This run uses the IHP SG13G2 PDK with a modified .lib file. The gates' delay, capacitance and power values were changed, so the results differ from those of the original IHP SG13G2. The other PDK files (.lef, .gds, wire RC) are unchanged.

## config.mk

```make
export PLATFORM = ihp-sg13g2
export DESIGN_NAME = can_bit_timing
export DESIGN_NICKNAME = d
export VERILOG_FILES = /design/src/rtl/can_timing_pkg.sv /design/src/rtl/can_tq_prescaler.sv /design/src/rtl/can_bit_timing.sv
export SDC_FILE = /design/constraint.sdc
export NUM_CORES = 1
export LEC_CHECK = 0
export ABC_AREA = 1
export BUFFER_PORTS_ARGS = -buffer_cell sg13g2_buf_2
export CAP_MARGIN = 20
export CORE_MARGIN = 22
export CORE_UTILIZATION = 45
export CTS_BUF_LIST = sg13g2_buf_16
export CTS_CLUSTER_DIAMETER = 200
export DETAILED_ROUTE_END_ITERATION = 7
export HOLD_SLACK_MARGIN = 0.06
export LIB_FILES = /design/modified/sg13g2_stdcell_typ_1p20V_25C.lib
export SETUP_SLACK_MARGIN = 0.15
export SLEW_MARGIN = 10
export SYNTH_ARGS = -nofsm -noshare
export SYNTH_HDL_FRONTEND = slang
export SYNTH_HIERARCHICAL = 1
export SYNTH_SLANG_ARGS = --single-unit
```

## constraint.sdc

```tcl
create_clock -name clk -period 3.4 [get_ports clk]
set_input_delay 0.68 -clock clk [delete_from_list [all_inputs] [get_ports clk]]
set_output_delay 0.68 -clock clk [all_outputs]
set_load 0.01 [all_outputs]
```

## src/rtl/can_timing_pkg.sv

```systemverilog
// Shared constants for the CAN bit-timing slice: default config widths and segment codes.
package can_timing_pkg;
   localparam int BRP_W = 6;
   localparam int TS1_W = 4;
   localparam int TS2_W = 3;

   localparam logic [1:0] SEG_SYNC  = 2'd0;
   localparam logic [1:0] SEG_TSEG1 = 2'd1;
   localparam logic [1:0] SEG_TSEG2 = 2'd2;
endpackage

```

## src/rtl/can_tq_prescaler.sv

```systemverilog
// Time-quantum prescaler: counts 0..brp and flags the first and last clk of every tq.
// clr restarts the quantum in the same clk (the clr cycle is tq clk 0).
module can_tq_prescaler #(
   parameter int BRP_W = can_timing_pkg::BRP_W
) (
   input  logic             clk,
   input  logic             rst,
   input  logic             clr,
   input  logic [BRP_W-1:0] brp,
   output logic             tq_tick,
   output logic             tq_first
);
   import can_timing_pkg::*;

   logic [BRP_W-1:0] cnt_q, cnt_d, cnt_c;

   always_comb begin
      cnt_c    = clr ? '0 : cnt_q;
      tq_tick  = (cnt_c == brp);
      tq_first = (cnt_c == '0);
      cnt_d    = tq_tick ? '0 : cnt_c + BRP_W'(1);
   end

   always_ff @(posedge clk) begin
      if (!rst) cnt_q <= '0;
      else      cnt_q <= cnt_d;
   end
endmodule

```

## src/rtl/can_bit_timing.sv

```systemverilog
// CAN bit-timing controller: SYNC/TSEG1/TSEG2 sequencing with hard sync and SJW-limited resync.
// Strobes are combinational from state; a bus edge reaches the FSM 2 clk after rx changes.
module can_bit_timing #(
   parameter int BRP_W = can_timing_pkg::BRP_W,
   parameter int TS1_W = can_timing_pkg::TS1_W,
   parameter int TS2_W = can_timing_pkg::TS2_W
) (
   input  logic             clk,
   input  logic             rst,
   input  logic             rx,
   input  logic [BRP_W-1:0] brp,
   input  logic [TS1_W-1:0] tseg1,
   input  logic [TS2_W-1:0] tseg2,
   input  logic [1:0]       sjw,
   input  logic             hard_sync_en,
   output logic             sample_point,
   output logic             rx_bit,
   output logic             bit_start,
   output logic [1:0]       seg
);
   import can_timing_pkg::*;

   localparam int CW = TS1_W + 1;

   logic             sync1_q, sync1_d, sync2_q, sync2_d, prev_q, prev_d;
   logic             rx_bit_q, rx_bit_d, started_q, started_d, done_q, done_d;
   logic [1:0]       seg_q, seg_d;
   logic [CW-1:0]    cnt_q, cnt_d, ext_q, ext_d, shr_q, shr_d;
   logic [BRP_W-1:0] brp_q, brp_d, brp_c;
   logic [TS1_W-1:0] tseg1_q, tseg1_d, tseg1_c;
   logic [TS2_W-1:0] tseg2_q, tseg2_d, tseg2_c;
   logic [1:0]       sjw_q, sjw_d, sjw_c;

   logic          edge_det, hard_sync, soft_sync, tq_tick, tq_first, cfg_ld;
   logic [1:0]    seg_c;
   logic [CW-1:0] cnt_c, ext_c, shr_c, ext_n, shr_n;
   logic [CW-1:0] tseg1_x, tseg2_x, sjw_x, sjw_eff;
   logic          done_c, done_n;

   // The prescaler stays cleared until the grid starts, so the first bit opens on a fresh tq.
   can_tq_prescaler #(.BRP_W(BRP_W)) u_presc (
      .clk      (clk),
      .rst      (rst & started_q),
      .clr      (hard_sync),
      .brp      (brp_c),
      .tq_tick  (tq_tick),
      .tq_first (tq_first)
   );

   always_comb begin
      edge_det  = started_q & prev_q & ~sync2_q & rx_bit_q;
      hard_sync = edge_det & hard_sync_en;

      brp_c   = hard_sync ? brp   : brp_q;
      tseg1_c = hard_sync ? tseg1 : tseg1_q;
      tseg2_c = hard_sync ? tseg2 : tseg2_q;
      sjw_c   = hard_sync ? sjw   : sjw_q;
      tseg1_x = CW'(tseg1_c);
      tseg2_x = CW'(tseg2_c);
      sjw_x   = CW'(sjw_c);
      sjw_eff = (sjw_x < tseg2_x) ? sjw_x + CW'(1) : tseg2_x + CW'(1);

      // A hard sync makes this clk the first clk of a fresh SYNC.
      seg_c  = hard_sync ? SEG_SYNC : seg_q;
      cnt_c  = hard_sync ? '0 : cnt_q;
      ext_c  = hard_sync ? '0 : ext_q;
      shr_c  = hard_sync ? '0 : shr_q;
      done_c = hard_sync ? 1'b0 : done_q;

      ext_n     = ext_c;
      shr_n     = shr_c;
      done_n    = done_c;
      soft_sync = edge_det & ~hard_sync_en & ~done_c & (seg_c != SEG_SYNC);
      if (soft_sync) begin
         done_n = 1'b1;
         if (seg_c == SEG_TSEG1)
            ext_n = (cnt_c + CW'(1) < sjw_eff) ? cnt_c + CW'(1) : sjw_eff;
         else
            shr_n = (tseg2_x - cnt_c < sjw_eff) ? tseg2_x - cnt_c : sjw_eff;
      end

      seg_d  = seg_c;
      cnt_d  = cnt_c;
      ext_d  = ext_n;
      shr_d  = shr_n;
      done_d = done_n;
      cfg_ld = ~started_q | hard_sync;
      if (started_q && tq_tick) begin
         case (seg_c)
            SEG_SYNC: begin
               seg_d = SEG_TSEG1;
               cnt_d = '0;
            end
            SEG_TSEG1: begin
               if (cnt_c == tseg1_x + ext_n) begin
                  seg_d = SEG_TSEG2;
                  cnt_d = '0;
               end else begin
                  cnt_d = cnt_c + CW'(1);
               end
            end
            default: begin
               if (cnt_c + shr_n >= tseg2_x) begin
                  seg_d  = SEG_SYNC;
                  cnt_d  = '0;
                  ext_d  = '0;
                  shr_d  = '0;
                  done_d = 1'b0;
                  cfg_ld = 1'b1;
               end else begin
                  cnt_d = cnt_c + CW'(1);
               end
            end
         endcase
      end

      brp_d   = cfg_ld ? brp   : brp_q;
      tseg1_d = cfg_ld ? tseg1 : tseg1_q;
      tseg2_d = cfg_ld ? tseg2 : tseg2_q;
      sjw_d   = cfg_ld ? sjw   : sjw_q;

      sample_point = rst & started_q & (seg_c == SEG_TSEG2) & (cnt_c == '0) & tq_first;
      bit_start    = rst & started_q & (seg_c == SEG_SYNC) & tq_first;
      rx_bit_d     = sample_point ? sync2_q : rx_bit_q;
      rx_bit       = rx_bit_d;
      seg          = seg_c;

      sync1_d   = rx;
      sync2_d   = sync1_q;
      prev_d    = sync2_q;
      started_d = 1'b1;
   end

   always_ff @(posedge clk) begin
      if (!rst) begin
         sync1_q   <= 1'b1;
         sync2_q   <= 1'b1;
         prev_q    <= 1'b1;
         rx_bit_q  <= 1'b1;
         started_q <= 1'b0;
         done_q    <= 1'b0;
         seg_q     <= SEG_SYNC;
         cnt_q     <= '0;
         ext_q     <= '0;
         shr_q     <= '0;
         brp_q     <= '0;
         tseg1_q   <= '0;
         tseg2_q   <= '0;
         sjw_q     <= '0;
      end else begin
         sync1_q   <= sync1_d;
         sync2_q   <= sync2_d;
         prev_q    <= prev_d;
         rx_bit_q  <= rx_bit_d;
         started_q <= started_d;
         done_q    <= done_d;
         seg_q     <= seg_d;
         cnt_q     <= cnt_d;
         ext_q     <= ext_d;
         shr_q     <= shr_d;
         brp_q     <= brp_d;
         tseg1_q   <= tseg1_d;
         tseg2_q   <= tseg2_d;
         sjw_q     <= sjw_d;
      end
   end
endmodule

```

## ihp-sg13g2_excerpts/config.mk

```make
# Some lines of ihp-sg13g2/config.mk
# A value set with ?= is a default, which the design's own settings replace.
export DONT_USE_CELLS += \
sg13g2_lgcp_1 \
sg13g2_sighold \
sg13g2_slgcp_1 \
sg13g2_dfrbp_2
export IO_PLACER_V ?= Metal2
export IO_PLACER_H ?= Metal3
export CORE_MARGIN ?= 17.5
export PLACE_DENSITY ?= 0.65
export MIN_ROUTING_LAYER    ?= Metal2
export MAX_ROUTING_LAYER    ?= Metal5
```

## ihp-sg13g2_excerpts/tech.lef

```lef
# Some lines of ihp-sg13g2/lef/sg13g2_tech.lef
LAYER Metal2
  TYPE ROUTING ;
  DIRECTION VERTICAL ;
  PITCH 0.48 ;
  WIDTH 0.20 ;
END Metal2
LAYER Metal3
  TYPE ROUTING ;
  DIRECTION HORIZONTAL ;
  PITCH 0.42 ;
  WIDTH 0.20 ;
END Metal3
LAYER Metal4
  TYPE ROUTING ;
  DIRECTION VERTICAL ;
  PITCH 0.48 ;
  WIDTH 0.20 ;
END Metal4
LAYER Metal5
  TYPE ROUTING ;
  DIRECTION HORIZONTAL ;
  PITCH 0.42 ;
  WIDTH 0.20 ;
END Metal5
# Some lines of ihp-sg13g2/lef/sg13g2_stdcell.lef
SITE CoreSite
  CLASS CORE ;
  SIZE 0.48 BY 3.78 ;
END CoreSite
```

## ihp-sg13g2_excerpts/setRC.tcl

```tcl
# Some lines of ihp-sg13g2/setRC.tcl
# kohm/um and pF/um, for estimates until the routed wires are extracted.
set_layer_rc -layer Metal2 -resistance 2.53519E-03 -capacitance 1.69121E-04
set_layer_rc -layer Metal3 -resistance 1.54329E-03 -capacitance 1.82832E-04
set_layer_rc -layer Metal4 -resistance 6.31424E-04 -capacitance 1.66454E-04
set_layer_rc -layer Metal5 -resistance 6.84051E-04 -capacitance 8.57431E-05
set_wire_rc -signal -resistance 2.07259E-03 -capacitance 1.73072E-04
set_wire_rc -clock -resistance 2.48603E-03 -capacitance 1.44812E-04
```

## ihp-sg13g2_excerpts/modified/cells.lib

```liberty
/* modified .lib (not the original values) */
/* Excerpt of the modified library that the flow read. Cells: for some kinds of gate, the type with
   the most instances after synthesis (run 1). Some cells of the worst setup path after synthesis
   (run 1) are included. Some of that path's arcs have their delay table, with only the index points
   near the path's slews and loads. The other tables are samples, cut to their first index points.
   Other cells, attributes and tables are omitted. */
/* /design/modified/sg13g2_stdcell_typ_1p20V_25C.lib (modified) */
library (sg13g2_stdcell_typ_1p20V_25C) {
  delay_model : table_lookup;
  capacitive_load_unit (1,pf);
  leakage_power_unit : "1pW";
  time_unit : "1ns";
  voltage_unit : "1V";
  input_threshold_pct_fall : 50;
  input_threshold_pct_rise : 50;
  nom_voltage : 1.2;
  output_threshold_pct_fall : 50;
  output_threshold_pct_rise : 50;
  slew_lower_threshold_pct_fall : 20;
  slew_lower_threshold_pct_rise : 20;
  slew_upper_threshold_pct_fall : 80;
  slew_upper_threshold_pct_rise : 80;
  power_lut_template (POWER_7x7ds1) {
    variable_1 : input_transition_time;
    variable_2 : total_output_net_capacitance;
  }
  lu_table_template (TIMING_DELAY_7x7ds1) {
    variable_1 : input_net_transition;
    variable_2 : total_output_net_capacitance;
  }
  power_lut_template (passive_POWER_7x1ds1) {
    variable_1 : input_transition_time;
  }
  cell (sg13g2_a21oi_1) {
    area : 9.072;
    cell_leakage_power : 192.321;
    pin (Y) {
      direction : "output";
      function : "!((A1*A2)+B1)";
      timing () {
        related_pin : "A1";
        timing_sense : negative_unate;
        timing_type : combinational;
        cell_rise (TIMING_DELAY_7x7ds1) {
          index_1 ("0.0186, 0.0966");
          index_2 ("0.001, 0.0234");
          values ( \
            "0.0586378, 0.223379", \
            "0.0908097, 0.263952" \
          );
        }
      }
    }
    pin (A1) {
      direction : "input";
      capacitance : 0.00265225;
      rise_capacitance : 0.00262761;
      fall_capacitance : 0.00267689;
    }
    pin (A2) {
      direction : "input";
      capacitance : 0.00268355;
      rise_capacitance : 0.00272432;
      fall_capacitance : 0.00264278;
    }
    pin (B1) {
      direction : "input";
      capacitance : 0.0025329;
      rise_capacitance : 0.00259494;
      fall_capacitance : 0.00247086;
    }
  }
  cell (sg13g2_and3_1) {
    area : 12.7008;
    cell_leakage_power : 244.926;
    pin (X) {
      direction : "output";
      function : "(A*B*C)";
      timing () {
        related_pin : "A";
        timing_sense : positive_unate;
        timing_type : combinational;
        cell_rise (TIMING_DELAY_7x7ds1) {
          index_1 ("0.0186, 0.0966");
          index_2 ("0.001, 0.0234");
          values ( \
            "0.0863044, 0.158888", \
            "0.116832, 0.189905" \
          );
        }
      }
    }
    pin (A) {
      direction : "input";
      capacitance : 0.00238358;
      rise_capacitance : 0.00237688;
      fall_capacitance : 0.00239026;
    }
    pin (B) {
      direction : "input";
      capacitance : 0.00236355;
      rise_capacitance : 0.00240314;
      fall_capacitance : 0.00232395;
    }
    pin (C) {
      direction : "input";
      capacitance : 0.00237113;
      rise_capacitance : 0.00242201;
      fall_capacitance : 0.00232025;
    }
  }
  cell (sg13g2_buf_1) {
    area : 7.2576;
    cell_leakage_power : 168.785;
    pin (X) {
      direction : "output";
      function : "A";
      timing () {
        related_pin : "A";
        timing_sense : positive_unate;
        timing_type : combinational;
        cell_fall (TIMING_DELAY_7x7ds1) {
          index_1 ("0.0186, 0.0966, 0.174, 0.3294");
          index_2 ("0.0234, 0.039");
          values ( \
            "0.105733, 0.139919", \
            "0.139293, 0.173543", \
            "0.160195, 0.194552", \
            "0.190697, 0.224961" \
          );
        }
      }
    }
    pin (A) {
      direction : "input";
      capacitance : 0.00217285;
      rise_capacitance : 0.00220102;
      fall_capacitance : 0.00214469;
    }
  }
  cell (sg13g2_dfrbpq_1) {
    area : 48.9888;
    cell_leakage_power : 837.246;
    pin (Q) {
      direction : "output";
      function : "IQ";
      timing () {
        related_pin : "CLK";
        timing_sense : non_unate;
        timing_type : rising_edge;
        cell_rise (TIMING_DELAY_7x7ds1) {
          index_1 ("0.0186, 0.0966");
          index_2 ("0.001, 0.0234");
          values ( \
            "0.179759, 0.254789", \
            "0.222965, 0.298657" \
          );
        }
      }
    }
    pin (CLK) {
      direction : "input";
      capacitance : 0.00249271;
      rise_capacitance : 0.00267242;
      fall_capacitance : 0.00228306;
      internal_power () {
        rise_power (passive_POWER_7x1ds1) {
          index_1 ("0.0186, 0.0966, 0.174");
          values ( \
            "0.00695948, 0.00671611, 0.00673275" \
          );
        }
      }
    }
    pin (D) {
      direction : "input";
      capacitance : 0.00127766;
      rise_capacitance : 0.00126858;
      fall_capacitance : 0.00128675;
    }
    pin (RESET_B) {
      direction : "input";
      capacitance : 0.00457799;
      rise_capacitance : 0.00458693;
      fall_capacitance : 0.00457054;
    }
    ff (IQ,IQN) {
      clear : "RESET_B'";
      clocked_on : "CLK";
      next_state : "D";
    }
  }
  cell (sg13g2_inv_1) {
    area : 5.4432;
    cell_leakage_power : 110.256;
    pin (Y) {
      direction : "output";
      function : "!(A)";
      timing () {
        related_pin : "A";
        timing_sense : negative_unate;
        timing_type : combinational;
        cell_rise (TIMING_DELAY_7x7ds1) {
          index_1 ("0.0186, 0.0966, 0.174, 0.3294, 0.6408");
          index_2 ("0.001, 0.0234");
          values ( \
            "0.0189195, 0.0781051", \
            "0.0366467, 0.117189", \
            "0.0455026, 0.148148", \
            "0.056534, 0.19604", \
            "0.0694789, 0.265594" \
          );
        }
      }
      internal_power () {
        related_pin : "A";
        rise_power (POWER_7x7ds1) {
          index_1 ("0.0186, 0.0966, 0.174");
          index_2 ("0.001, 0.0234");
          values ( \
            "0.00109323, 0.00140582", \
            "0.0010929, 0.00123181", \
            "0.00122501, 0.00119171" \
          );
        }
      }
    }
    pin (A) {
      direction : "input";
      capacitance : 0.0026954;
      rise_capacitance : 0.00274405;
      fall_capacitance : 0.00264677;
    }
  }
  cell (sg13g2_nand2_1) {
    area : 7.2576;
    cell_leakage_power : 146.242;
    pin (Y) {
      direction : "output";
      function : "!(A*B)";
      internal_power () {
        related_pin : "B";
        rise_power (POWER_7x7ds1) {
          index_1 ("0.0186, 0.0966, 0.174");
          index_2 ("0.001, 0.0234, 0.039");
          values ( \
            "0.00132352, 0.00142363, 0.00140688", \
            "0.00122002, 0.00133127, 0.00133479", \
            "0.00129895, 0.00128942, 0.0013146" \
          );
        }
      }
    }
    pin (A) {
      direction : "input";
      capacitance : 0.0034054;
      rise_capacitance : 0.00345462;
      fall_capacitance : 0.00335618;
    }
    pin (B) {
      direction : "input";
      capacitance : 0.00351418;
      rise_capacitance : 0.00365332;
      fall_capacitance : 0.00337504;
    }
  }
  cell (sg13g2_nand2_2) {
    area : 10.8864;
    pin (Y) {
      direction : "output";
      function : "!(A*B)";
      timing () {
        related_pin : "A";
        timing_sense : negative_unate;
        timing_type : combinational;
        cell_rise (TIMING_DELAY_7x7ds1) {
          index_1 ("0.0186, 0.0966");
          index_2 ("0.001, 0.0468");
          values ( \
            "0.0173781, 0.0736891", \
            "0.0331261, 0.109949" \
          );
        }
      }
    }
    pin (A) {
      direction : "input";
      capacitance : 0.00659811;
      rise_capacitance : 0.00670738;
      fall_capacitance : 0.00648886;
    }
    pin (B) {
      direction : "input";
      capacitance : 0.00674149;
      rise_capacitance : 0.00702373;
      fall_capacitance : 0.00645926;
    }
  }
  cell (sg13g2_nor2_2) {
    area : 10.8864;
    cell_leakage_power : 205.668;
    pin (Y) {
      direction : "output";
      function : "!(A+B)";
      timing () {
        related_pin : "A";
        timing_sense : negative_unate;
        timing_type : combinational;
        cell_fall (TIMING_DELAY_7x7ds1) {
          index_1 ("0.0186, 0.0966");
          index_2 ("0.001, 0.0234, 0.039");
          values ( \
            "0.0269551, 0.0579313, 0.0779655", \
            "0.0557345, 0.104841, 0.129607" \
          );
        }
      }
    }
    pin (A) {
      direction : "input";
      capacitance : 0.00562922;
      rise_capacitance : 0.00558487;
      fall_capacitance : 0.00567357;
    }
    pin (B) {
      direction : "input";
      capacitance : 0.00543619;
      rise_capacitance : 0.00557859;
      fall_capacitance : 0.00529378;
    }
  }
  cell (sg13g2_o21ai_1) {
    area : 9.072;
    cell_leakage_power : 292.538;
    pin (Y) {
      direction : "output";
      function : "!((A1+A2)*B1)";
      timing () {
        related_pin : "A2";
        timing_sense : negative_unate;
        timing_type : combinational;
        cell_rise (TIMING_DELAY_7x7ds1) {
          index_1 ("0.0966, 0.174");
          index_2 ("0.001, 0.0234");
          values ( \
            "0.108993, 0.31247", \
            "0.134592, 0.355626" \
          );
        }
      }
    }
    pin (A1) {
      direction : "input";
      capacitance : 0.003911;
      rise_capacitance : 0.00401845;
      fall_capacitance : 0.00380355;
    }
    pin (A2) {
      direction : "input";
      capacitance : 0.0038751;
      rise_capacitance : 0.00409195;
      fall_capacitance : 0.00365825;
    }
    pin (B1) {
      direction : "input";
      capacitance : 0.00372317;
      rise_capacitance : 0.00382756;
      fall_capacitance : 0.00361878;
    }
  }
  cell (sg13g2_tiehi) {
    area : 7.2576;
    cell_leakage_power : 119.036;
    pin (L_HI) {
      direction : "output";
      function : "1";
    }
  }
  cell (sg13g2_xnor2_1) {
    area : 14.5152;
    cell_leakage_power : 375.9;
    pin (Y) {
      direction : "output";
      function : "!(A^B)";
      timing () {
        related_pin : "A";
        timing_sense : non_unate;
        timing_type : combinational;
        cell_rise (TIMING_DELAY_7x7ds1) {
          index_1 ("0.0186, 0.0966, 0.174");
          index_2 ("0.001, 0.0234, 0.039");
          values ( \
            "0.056028, 0.192007, 0.284637", \
            "0.0843959, 0.22514, 0.318145", \
            "0.102019, 0.253758, 0.347566" \
          );
        }
      }
    }
    pin (A) {
      direction : "input";
      capacitance : 0.00449743;
      rise_capacitance : 0.00452398;
      fall_capacitance : 0.00447088;
    }
    pin (B) {
      direction : "input";
      capacitance : 0.00407065;
      rise_capacitance : 0.00408769;
      fall_capacitance : 0.00405361;
    }
  }
}
```

Results with the modified .lib:
## Cells and area after synthesis (run 1), for the excerpt's cell types

Cells by type:

| cell | number | area of all instances (µm²) |
|---|---|---|
| nand2_1 | 188 | 1364.4 |
| inv_1 | 98 | 533.4 |
| dfrbpq_1 | 44 | 2155.5 |
| nand2_2 | 40 | 435.5 |
| o21ai_1 | 19 | 172.4 |
| nor2_2 | 13 | 141.5 |
| xnor2_1 | 12 | 174.2 |
| buf_1 | 7 | 50.8 |
| a21oi_1 | 2 | 18.1 |
| tiehi | 2 | 14.5 |
| and3_1 | 1 | 12.7 |
| other types (15) | 160 | 1558.6 |
| all cells | 586 | 6631.6 |

## Cell delays on the worst setup path before layout (run 1)

Ideal clock, no wire load.

- Path kind: input -> register
- Arrival at the input port: 0.6800 ns

Arc by arc:

| cell | pins | edges | slew at the input (ns) | fanout | load (pF) | arc delay (ns) |
|---|---|---|---|---|---|---|
| buf_8 | A->X | rise->rise | 0.0000 | 8 | 0.0284 | 0.0564 |
| nand3_1 | C->Y | rise->fall | 0.0262 | 4 | 0.0174 | 0.1355 |
| buf_8 | A->X | fall->fall | 0.1395 | 10 | 0.0430 | 0.1267 |
| buf_4 | A->X | fall->fall | 0.0350 | 10 | 0.0314 | 0.0896 |
| buf_1 | A->X | fall->fall | 0.0381 | 10 | 0.0333 | 0.1359 |
| buf_1 | A->X | fall->fall | 0.1073 | 10 | 0.0327 | 0.1625 |
| buf_1 | A->X | fall->fall | 0.1059 | 10 | 0.0355 | 0.1683 |
| o21ai_1 | A2->Y | fall->rise | 0.1140 | 2 | 0.0064 | 0.1648 |
| nand3_1 | C->Y | rise->fall | 0.1377 | 1 | 0.0034 | 0.0913 |
| nand2_1 | B->Y | fall->rise | 0.0524 | 1 | 0.0036 | 0.0392 |
| nand2_1 | B->Y | rise->fall | 0.0297 | 1 | 0.0026 | 0.0387 |
| inv_1 | A->Y | fall->rise | 0.0254 | 1 | 0.0037 | 0.0277 |
| nand3_1 | C->Y | rise->fall | 0.0225 | 7 | 0.0228 | 0.1618 |
| inv_1 | A->Y | fall->rise | 0.1752 | 1 | 0.0036 | 0.0578 |
| nand2_1 | B->Y | rise->fall | 0.0469 | 6 | 0.0225 | 0.1172 |
| inv_2 | A->Y | fall->rise | 0.1206 | 10 | 0.0366 | 0.1054 |
| nand3_1 | C->Y | rise->fall | 0.0881 | 1 | 0.0081 | 0.1058 |
| buf_8 | A->X | fall->fall | 0.0837 | 8 | 0.0300 | 0.1024 |
| nand2_2 | A->Y | fall->rise | 0.0283 | 6 | 0.0266 | 0.0523 |
| buf_8 | A->X | rise->rise | 0.0600 | 10 | 0.0671 | 0.1000 |
| nand2_2 | A->Y | rise->fall | 0.0468 | 1 | 0.0052 | 0.0385 |
| inv_2 | A->Y | fall->rise | 0.0285 | 1 | 0.0056 | 0.0247 |
| nor2_2 | A->Y | rise->fall | 0.0192 | 1 | 0.0013 | 0.0276 |

- Arrival: 2.8098 ns
- Required time: 3.2659 ns
- Setup slack: 0.4560 ns

Results with the modified .lib:
==> results of run 1 <==
[stage by stage]
stage | hold slack, ns | power [mW]
4_1_cts | 0.292 | 1.03
6_report | 0.294 | 1.02
3_5_place_dp | 0.285 | 0.611
2_1_floorplan | 0.272 | 0.577
3_3_place_gp | 0.273 | 0.608
5_1_grt | 0.308 | 1.08
[cell usage after synthesis (all sizes together), types with 2 or more instances]
master / instances
nand2: 228
dfrbpq: 44
inv: 121
nand4: 2
o21ai: 19
nand3b: 3
nand3: 82
nor2: 24
xnor2: 12
a21oi: 3
tiehi: 2
buf: 15
nand2b: 28
[worst max-delay path: cells and delay by family]
family | cells | cell delay, ns
simple gates | 25 | 1.57
buf+inv | 8 | 0.78
[what timing repair did]
item                                    4_1_cts  5_1_grt
resized for setup                             0        8
setup buffers                                 0        7
endpoints found under the setup margin        0       34
[final cells by class]
| cell class | instances | area, um^2 |
|---|---|---|
| timing repair buffer | 52 | 454 |
| tie | 44 | 319 |
| clock inverter | 4 | 21.8 |
| fill | 887 | 6590 |
| sequential | 44 | 2160 |
| multi-input combinational | 404 | 3510 |
| clock buffer | 9 | 408 |
| inverter | 121 | 720 |
[per-layer routing]
| layer | vias to the layer above | GRT usage [%] |
|---|---|---|
| Metal2 | 1419 | 15.9 |
| Metal3 | 56 | 9.94 |
| Metal1 | 1930 | - |
| Metal5 | - | 0 |
| Metal4 | 0 | 0.0509 |
[report_power, final]
part / switching [mW] / internal, mW
Clock: 0.161 / 0.248
Sequential: 0.00506 / 0.450
Combinational: 0.113 / 0.0417
[worst min path at each step]
| stage | cells after the start | end | slack [ns] |
|---|---|---|---|
| 2_1_floorplan | 1 | prev_d | 0.27 |
| 3_3_place_gp | 1 | prev_d | 0.27 |
| 3_5_place_dp | 1 | prev_d | 0.29 |
| 4_1_cts | 1 | prev_d | 0.29 |
| 5_1_grt | 1 | prev_d | 0.31 |
| 6_report | 1 | prev_d | 0.29 |
[logic make-up (layout without fill, tap and decap cells)]
| kind of cell | after synthesis | in the layout | synth area share [%] |
|---|---|---|---|
| AND/OR/NAND/NOR | 370 | 370 | 47.1 |
| XOR/XNOR | 12 | 12 | 2.63 |
| AO/OA/AOI/OAI | 22 | 22 | 3.09 |
| flip-flops | 44 | 44 | 32.5 |
| buffers and inverters | 136 | 186 | 14.5 |
| other | 2 | 44 | 0.219 |
[flip-flops by register name, indices dropped and copies added, names as in the netlist, 2 cells and up]
| name | count |
|---|---|
| cnt_q | 5 |
| tseg2_q | 3 |
| brp_q | 6 |
| sjw_q | 2 |
| u_presc/cnt_q | 6 |
| shr_q | 5 |
| seg_q | 2 |
| ext_q | 5 |
| tseg1_q | 4 |
==> out/metrics.csv, run 1 <==
metric,value,unit
final wirelength,11.9,mm
hold buffers post-CTS,0,
largest net degree at the start of global routing,9,
Yosys cell types,26,
Metal4 routed WL,415,um
Crit Reg-Reg Startpoint,started_q,
Pins Over Slew Limit,0,
largest stage delay on the critical path,0.16,ns
Finished Layout Cells,678,
"flops & latches, synth",44,
antenna cells,0,
hpwl dp,9.56,mm
synth top area cells,"dfrbpq_1 (33%), nand2_1 (21%), nand3_1 (11%), inv_1 (8.0%), nand2_2 (6.6%)",
status,"finished, final reports clean",
Die Height,165,um
antenna-violating nets left,0,
Clock Path Buffers,2,
nets@finish,695,
final clock period utilization by the worst path,89.7,%
number of global-route vias before repair,3341,
post-synth top area cell,dfrbpq_1,
DRT iter0 DRCs,157,
DR WL/cell,17.5,um
Slew headroom,90.3,%
DR top layer,Metal4,
Die W,165,um
IO buf count,23,
placed inst area,7070,um^2
hold_sp,sync1_q,
CP dominant cell by count,nand2_1,
Ys Warns,4,
r2r setup slk,0.63,ns
Critical Path AT,3.08,ns
post-route cell area,7590,um^2
grt ovf,0,
Setup TNS Final,0,ns
overall routing resource usage,6.29,%
initial antenna violation count,0,
Metal3 WL,4.98,mm
num rows,31,
setup ws final,0.351,ns
PD cells,135,nW/um^2
CTS sink cnt,44,
worst skew pair latency,0.16,ns
Leak,865,nW
VDD IR-drop max,0.00479,V
H-tree Lvls,3,
crit-path max FO,8,
Crit. End Element,register,
most frequent cells in the layout,"nand2_1 (187), inv_1 (101), nand3_1 (82)",
Yosys top cell area share,32.5,%
Ports,24,
WL Metal2,6.49,mm
DR vias/cell,5.02,
Well Taps,0,
Critical-path top delay cell,nand3_1,
first-pass GRT wire length,19.4,mm
fmax,328,MHz
CP Launch Type,primary input,
share of cells above drive strength 1,17.8,%
worst slew pin tran,0.244,ns
post-route DRC violation count,0,
GPL Wtd Cong,0.497,
Final Hold Viols,0,
placed insts,658,
Place WS,0.0368,ns
top_reg_cell synth,dfrbpq_1,
drt pass-1 iters,4,
"Req. time, crit path",3.43,ns
r2r endpoint,shr_q[2],
Worst R2R Path Depth,34,
RSZ-0062 raised after global routing,true,
full die area,27400,um^2
"Core Util, Final",53.5,%
Clock Skews,0.00232,ns
syn_area_per_cell,11.3,um^2
area grow syn2layout,14.4,%
Post-Synthesis Cells,586,
clock-pin slew on the worst setup and hold paths,0.02,ns
starting density of the core,46.8,%
worst hold-check path type,register to register,
Root Buffer,buf_16,
"commonest non-fill, non-tap cell in the layout",nand2_1,
Netlist Area Pre-Place,6630,um^2
TritonCTS clock tree,done,
Period minus WS final,3.05,ns
register area share after synthesis,32.5,%
Max Cap Viol,0,
CP startpoint,hard_sync_en,
max-fanout violation count,0,
final setup fails,0,
via count,3405,
crit path capture,shr_q[2],
core box area,14200,um^2
Crit Path Class,primary input to register,
CTS buffer count,9,
No activity file was read; power rests on OpenSTA's default activity.
==> run 2, diff against run 1 <==
RECOVER_POWER = 50   (was unset)
Results with the modified .lib:
==> out/metrics.csv, run 2 (synthesis results as in run 1) <==
metric,value,unit,change
"commonest non-fill, non-tap cell in the layout",nand2_1,,unchanged
GPL Wtd Cong,0.497,,unchanged
worst hold-check path type,register to register,,unchanged
Slew headroom,90.9,%,was 90.3%
Setup TNS Final,0,ns,unchanged
largest stage delay on the critical path,0.19,ns,was 0.16 ns
CTS sink cnt,44,,unchanged
Critical Path AT,3.08,ns,about the same
CTS buffer count,9,,unchanged
Period minus WS final,3.06,ns,was 3.05 ns
Clock Path Buffers,2,,unchanged
CP Launch Type,primary input,,unchanged
number of global-route vias before repair,3341,,unchanged
registers with the most flip-flops,"brp_q x6, u_presc/cnt_q x6",,unchanged
VDD IR-drop max,0.00479,V,about the same
antenna-violating nets left,0,,unchanged
CP dominant cell by count,nand2_1,,unchanged
Ports,24,,unchanged
initial antenna violation count,0,,unchanged
core box area,14200,um^2,unchanged
CP startpoint,hard_sync_en,,unchanged
share of cells above drive strength 1,17.1,%,was 17.8%
Crit Path Class,primary input to register,,unchanged
"Req. time, crit path",3.43,ns,about the same
Well Taps,0,,unchanged
area grow syn2layout,14.2,%,was 14.4%
DRT iter0 DRCs,174,,was 157
H-tree Lvls,3,,unchanged
nets@finish,695,,unchanged
status,"finished, final reports clean",,unchanged
first-pass GRT wire length,19.4,mm,unchanged
via count,3421,,was 3405
num rows,31,,unchanged
antenna cells,0,,unchanged
Leak,865,nW,about the same
Crit. End Element,register,,unchanged
largest net degree at the start of global routing,9,,unchanged
"Core Util, Final",53.4,%,was 53.5%
DR WL/cell,17.6,um,was 17.5 um
overall routing resource usage,6.29,%,unchanged
final clock period utilization by the worst path,90.0,%,was 89.7%
PD cells,135,nW/um^2,about the same
Max Cap Viol,0,,unchanged
post-route DRC violation count,0,,unchanged
TritonCTS clock tree,done,,unchanged
grt ovf,0,,unchanged
IO buf count,23,,unchanged
Clock Skews,0.00491,ns,was 0.00232 ns
most frequent cells in the layout,"nand2_1 (189), inv_1 (101), nand3_1 (82)",,"was nand2_1 (187), inv_1 (101), nand3_1 (82)"
fmax,327,MHz,was 328 MHz
Root Buffer,buf_16,,unchanged
Critical-path top delay cell,inv_1,,was nand3_1
hpwl dp,9.56,mm,unchanged
Final Hold Viols,0,,unchanged
crit-path max FO,8,,unchanged
Fillers,891,,was 887
final setup fails,0,,unchanged
starting density of the core,46.8,%,unchanged
worst slew pin tran,0.229,ns,was 0.244 ns
DR vias/cell,5.05,,was 5.02
hold_sp,sync1_q,,unchanged
worst skew pair latency,0.16,ns,about the same
drt pass-1 iters,4,,unchanged
Die W,165,um,unchanged
Crit Reg-Reg Startpoint,started_q,,unchanged
max-fanout violation count,0,,unchanged
Die Height,165,um,unchanged
full die area,27400,um^2,unchanged
Pins Over Slew Limit,0,,unchanged
hold buffers post-CTS,0,,unchanged
clock-pin slew on the worst setup and hold paths,0.02,ns,about the same
RSZ-0062 raised after global routing,true,,unchanged
final wirelength,11.9,mm,about the same
==> run 2: cell types whose count changed in the layout (fill, tap and decap cells not counted) <==
| cell | delta |
|---|---|
| nand2_1 | +2 |
| buf_2 | -3 |
| buf_1 | +3 |
| nand2_2 | -2 |
==> run 2: cell type report <==
| type | count | area, um^2 | area share, % |
|---|---|---|---|
| inverter | 121 | 720 | 9.51 |
| sequential | 44 | 2160 | 28.5 |
| clock buffer | 9 | 408 | 5.39 |
| tie | 44 | 319 | 4.22 |
| multi-input combinational | 404 | 3500 | 46.2 |
| clock inverter | 4 | 21.8 | 0.287 |
| timing repair buffer | 52 | 448 | 5.92 |
==> run 2: timing repair <==
action | CTS | global route
setup buffers | 0 | 7
resized for setup | 0 | 8
setup endpoints to repair | 0 | 34
==> run 2: path summary, 6_finish.rpt <==
check | cells past startpoint | endpoint | slack (ns)
worst min-delay path | 1 | prev_d | 0.29
worst max-delay path | 32 | shr_q[2] | 0.34
worst min register to register | 1 | prev_d | 0.29
worst max register to register | 33 | shr_q[2] | 0.62
==> run 2: worst max-delay path, delay by kind of cell <==
family        cells  cell delay, ns
simple gates     25            1.69
buf+inv           7            0.68
==> run 2: power breakdown <==
part | switching (mW) | internal (mW)
clock network | 0.163 | 0.248
logic | 0.113 | 0.0416
registers | 0.00507 | 0.450
total | 0.281 | 0.740
==> run 2: stage by stage <==
| step | setup slack, ns | cells | power, mW | cell area [um^2] | hold slack [ns] |
|---|---|---|---|---|---|
| floorplan | 0.456 | 628 | 0.577 | 6940 | 0.272 |
| global placement | 0.162 | 658 | 0.608 | 7070 | 0.273 |
| detailed placement | 0.0368 | 658 | 0.611 | 7070 | 0.285 |
| CTS | 0.211 | 671 | 1.03 | 7500 | 0.292 |
| global route | 0.0811 | 678 | 1.08 | 7570 | 0.308 |
| finish | 0.341 | 678 | 1.02 | 7570 | 0.294 |
==> run 2: routing by layer <==
| layer | track usage, % | wire (um) | up-vias |
|---|---|---|---|
| Metal1 | - | - | 1930 |
| Metal2 | 15.9 | 6470 | 1431 |
| Metal3 | 9.94 | 5010 | 60 |
| Metal4 | 0.0509 | 441 | 0 |
| Metal5 | 0 | 0 | - |
==> run 3, diff against run 2 <==
MAX_ROUTING_LAYER = Metal4   (was unset)
Results with the modified .lib:
==> out/metrics.csv, run 3 (synthesis results as in run 1) <==
metric,value,unit,change
Final Hold Viols,0,,unchanged
nets@finish,695,,unchanged
Hold Path Cell Cnt,1,,unchanged
CTS buffer count,9,,unchanged
Worst R2R Path Depth,34,,was 33
Leak,865,nW,unchanged
DR vias/cell,5.10,,was 5.05
Die W,165,um,unchanged
CP dominant cell by count,nand2_1,,unchanged
post-route DRC violation count,0,,unchanged
PD cells,135,nW/um^2,about the same
Clock Skews,0.00253,ns,was 0.00491 ns
GPL Wtd Cong,0.613,,was 0.497
r2r endpoint,shr_q[2],,unchanged
"Req. time, crit path",3.43,ns,about the same
TritonCTS clock tree,done,,unchanged
antenna cells,0,,unchanged
initial antenna violation count,0,,unchanged
Die Height,165,um,unchanged
CP Launch Type,primary input,,unchanged
drt pass-1 iters,4,,unchanged
largest net degree at the start of global routing,9,,unchanged
Ports,24,,unchanged
hold_sp,sync1_q,,unchanged
Pins Over Slew Limit,0,,unchanged
num rows,31,,unchanged
DRT iter0 DRCs,171,,was 174
Well Taps,0,,unchanged
Hold Path End,prev_d,,unchanged
"Core Util, Final",53.4,%,unchanged
antenna-violating nets left,0,,unchanged
Critical Path AT,3.09,ns,was 3.08 ns
Critical-path top delay cell,nand3_1,,was inv_1
share of cells above drive strength 1,17.1,%,unchanged
placed insts,658,,unchanged
"commonest non-fill, non-tap cell in the layout",nand2_1,,unchanged
Int Pwr,0.740,mW,about the same
final wirelength,11.8,mm,was 11.9 mm
Crit. End Element,register,,unchanged
CTS sink cnt,44,,unchanged
number of global-route vias before repair,3366,,was 3341
grt ovf,0,,unchanged
H-tree Lvls,3,,unchanged
Root Buffer,buf_16,,unchanged
Slew headroom,90.0,%,was 90.9%
Crit Path Class,primary input to register,,unchanged
overall routing resource usage,8.76,%,was 6.29%
fmax,327,MHz,about the same
Setup TNS Final,0,ns,unchanged
final clock period utilization by the worst path,89.9,%,was 90.0%
Fillers,891,,unchanged
CP startpoint,hard_sync_en,,unchanged
worst skew pair latency,0.16,ns,about the same
Clk network pwr share,40.4,%,was 40.3%
full die area,27400,um^2,unchanged
VDD IR-drop max,0.00478,V,was 0.00479 V
RSZ-0062 raised after global routing,true,,unchanged
status,"finished, final reports clean",,unchanged
worst hold-check path type,register to register,,unchanged
switching pwr,0.282,mW,was 0.281 mW
Finished Layout Cells,678,,unchanged
max-fanout violation count,0,,unchanged
r2r setup slk,0.63,ns,was 0.62 ns
Pwr Total,1.02,mW,about the same
Period minus WS final,3.06,ns,about the same
DR WL/cell,17.5,um,was 17.6 um
combinational power share,15.1,%,was 15.2%
clock-pin slew on the worst setup and hold paths,0.02,ns,about the same
most frequent cells in the layout,"nand2_1 (189), inv_1 (101), nand3_1 (82)",,unchanged
Sw Share,27.6,%,was 27.5%
Reg power frac,44.5,%,about the same
crit-path max FO,8,,unchanged
registers with the most flip-flops,"brp_q x6, u_presc/cnt_q x6",,unchanged
core box area,14200,um^2,unchanged
Crit Reg-Reg Startpoint,started_q,,unchanged
Max Cap Viol,0,,unchanged
largest stage delay on the critical path,0.16,ns,was 0.19 ns
final setup fails,0,,unchanged
starting density of the core,46.8,%,unchanged
first-pass GRT wire length,19.4,mm,about the same
worst slew pin tran,0.250,ns,was 0.229 ns
IO buf count,23,,unchanged
via count,3455,,was 3421
hpwl dp,9.56,mm,unchanged
Clock Path Buffers,2,,unchanged
area grow syn2layout,14.2,%,unchanged
==> run 3: repair_timing <==
item | 4_1_cts | 5_1_grt
hold buffers | 0 | 0
endpoints found under the setup margin | 0 | 34
setup buffers | 0 | 7
resized for setup | 0 | 8
==> run 3: worst max-delay path: cells and delay by family <==
| kind | cells | cell delay (ns) |
|---|---|---|
| simple gates | 25 | 1.60 |
| buf+inv | 8 | 0.79 |
==> run 3: cell type report <==
class | count | area, um^2 | share of cell area, %
inverter | 121 | 720 | 9.51
multi-input combinational | 404 | 3500 | 46.2
sequential | 44 | 2160 | 28.5
timing repair buffer | 52 | 448 | 5.92
tie | 44 | 319 | 4.22
clock inverter | 4 | 21.8 | 0.287
clock buffer | 9 | 408 | 5.39
==> run 3: layer usage <==
metal   track usage, %  routed length, um  vias to the layer above
Metal2            16.0               6260                     1441
Metal5               -                  0                        -
Metal1               -                  -                     1927
Metal4           0.170                607                        0
Metal3            9.81               4970                       87
==> run 3: metrics by stage <==
| stage | cell area (um^2) | hold slack [ns] | setup WS (ns) |
|---|---|---|---|
| after floorplan | 6940 | 0.272 | 0.456 |
| after global placement | 7070 | 0.273 | 0.162 |
| after detailed placement | 7070 | 0.285 | 0.0368 |
| after CTS | 7500 | 0.292 | 0.211 |
| after global routing | 7570 | 0.308 | 0.0830 |
| final | 7570 | 0.294 | 0.342 |
==> run 3: how the worst max path moves through the flow <==
stage	cells after the start	endpoint
final	33	shr_q[2]
after global routing	33	shr_q[2]
after CTS	34	brp_q[2]
after detailed placement	34	brp_q[2]
after global placement	32	shr_q[1]
after floorplan	23	brp_q[0]
==> run 3: power by group through the flow <==
stage | registers [mW] | logic (mW) | clock network, mW
floorplan | 0.457 | 0.119 | 0
global placement | 0.458 | 0.150 | 0
detailed placement | 0.458 | 0.153 | 0
CTS | 0.455 | 0.154 | 0.424
global route | 0.456 | 0.179 | 0.444
finish | 0.455 | 0.154 | 0.414
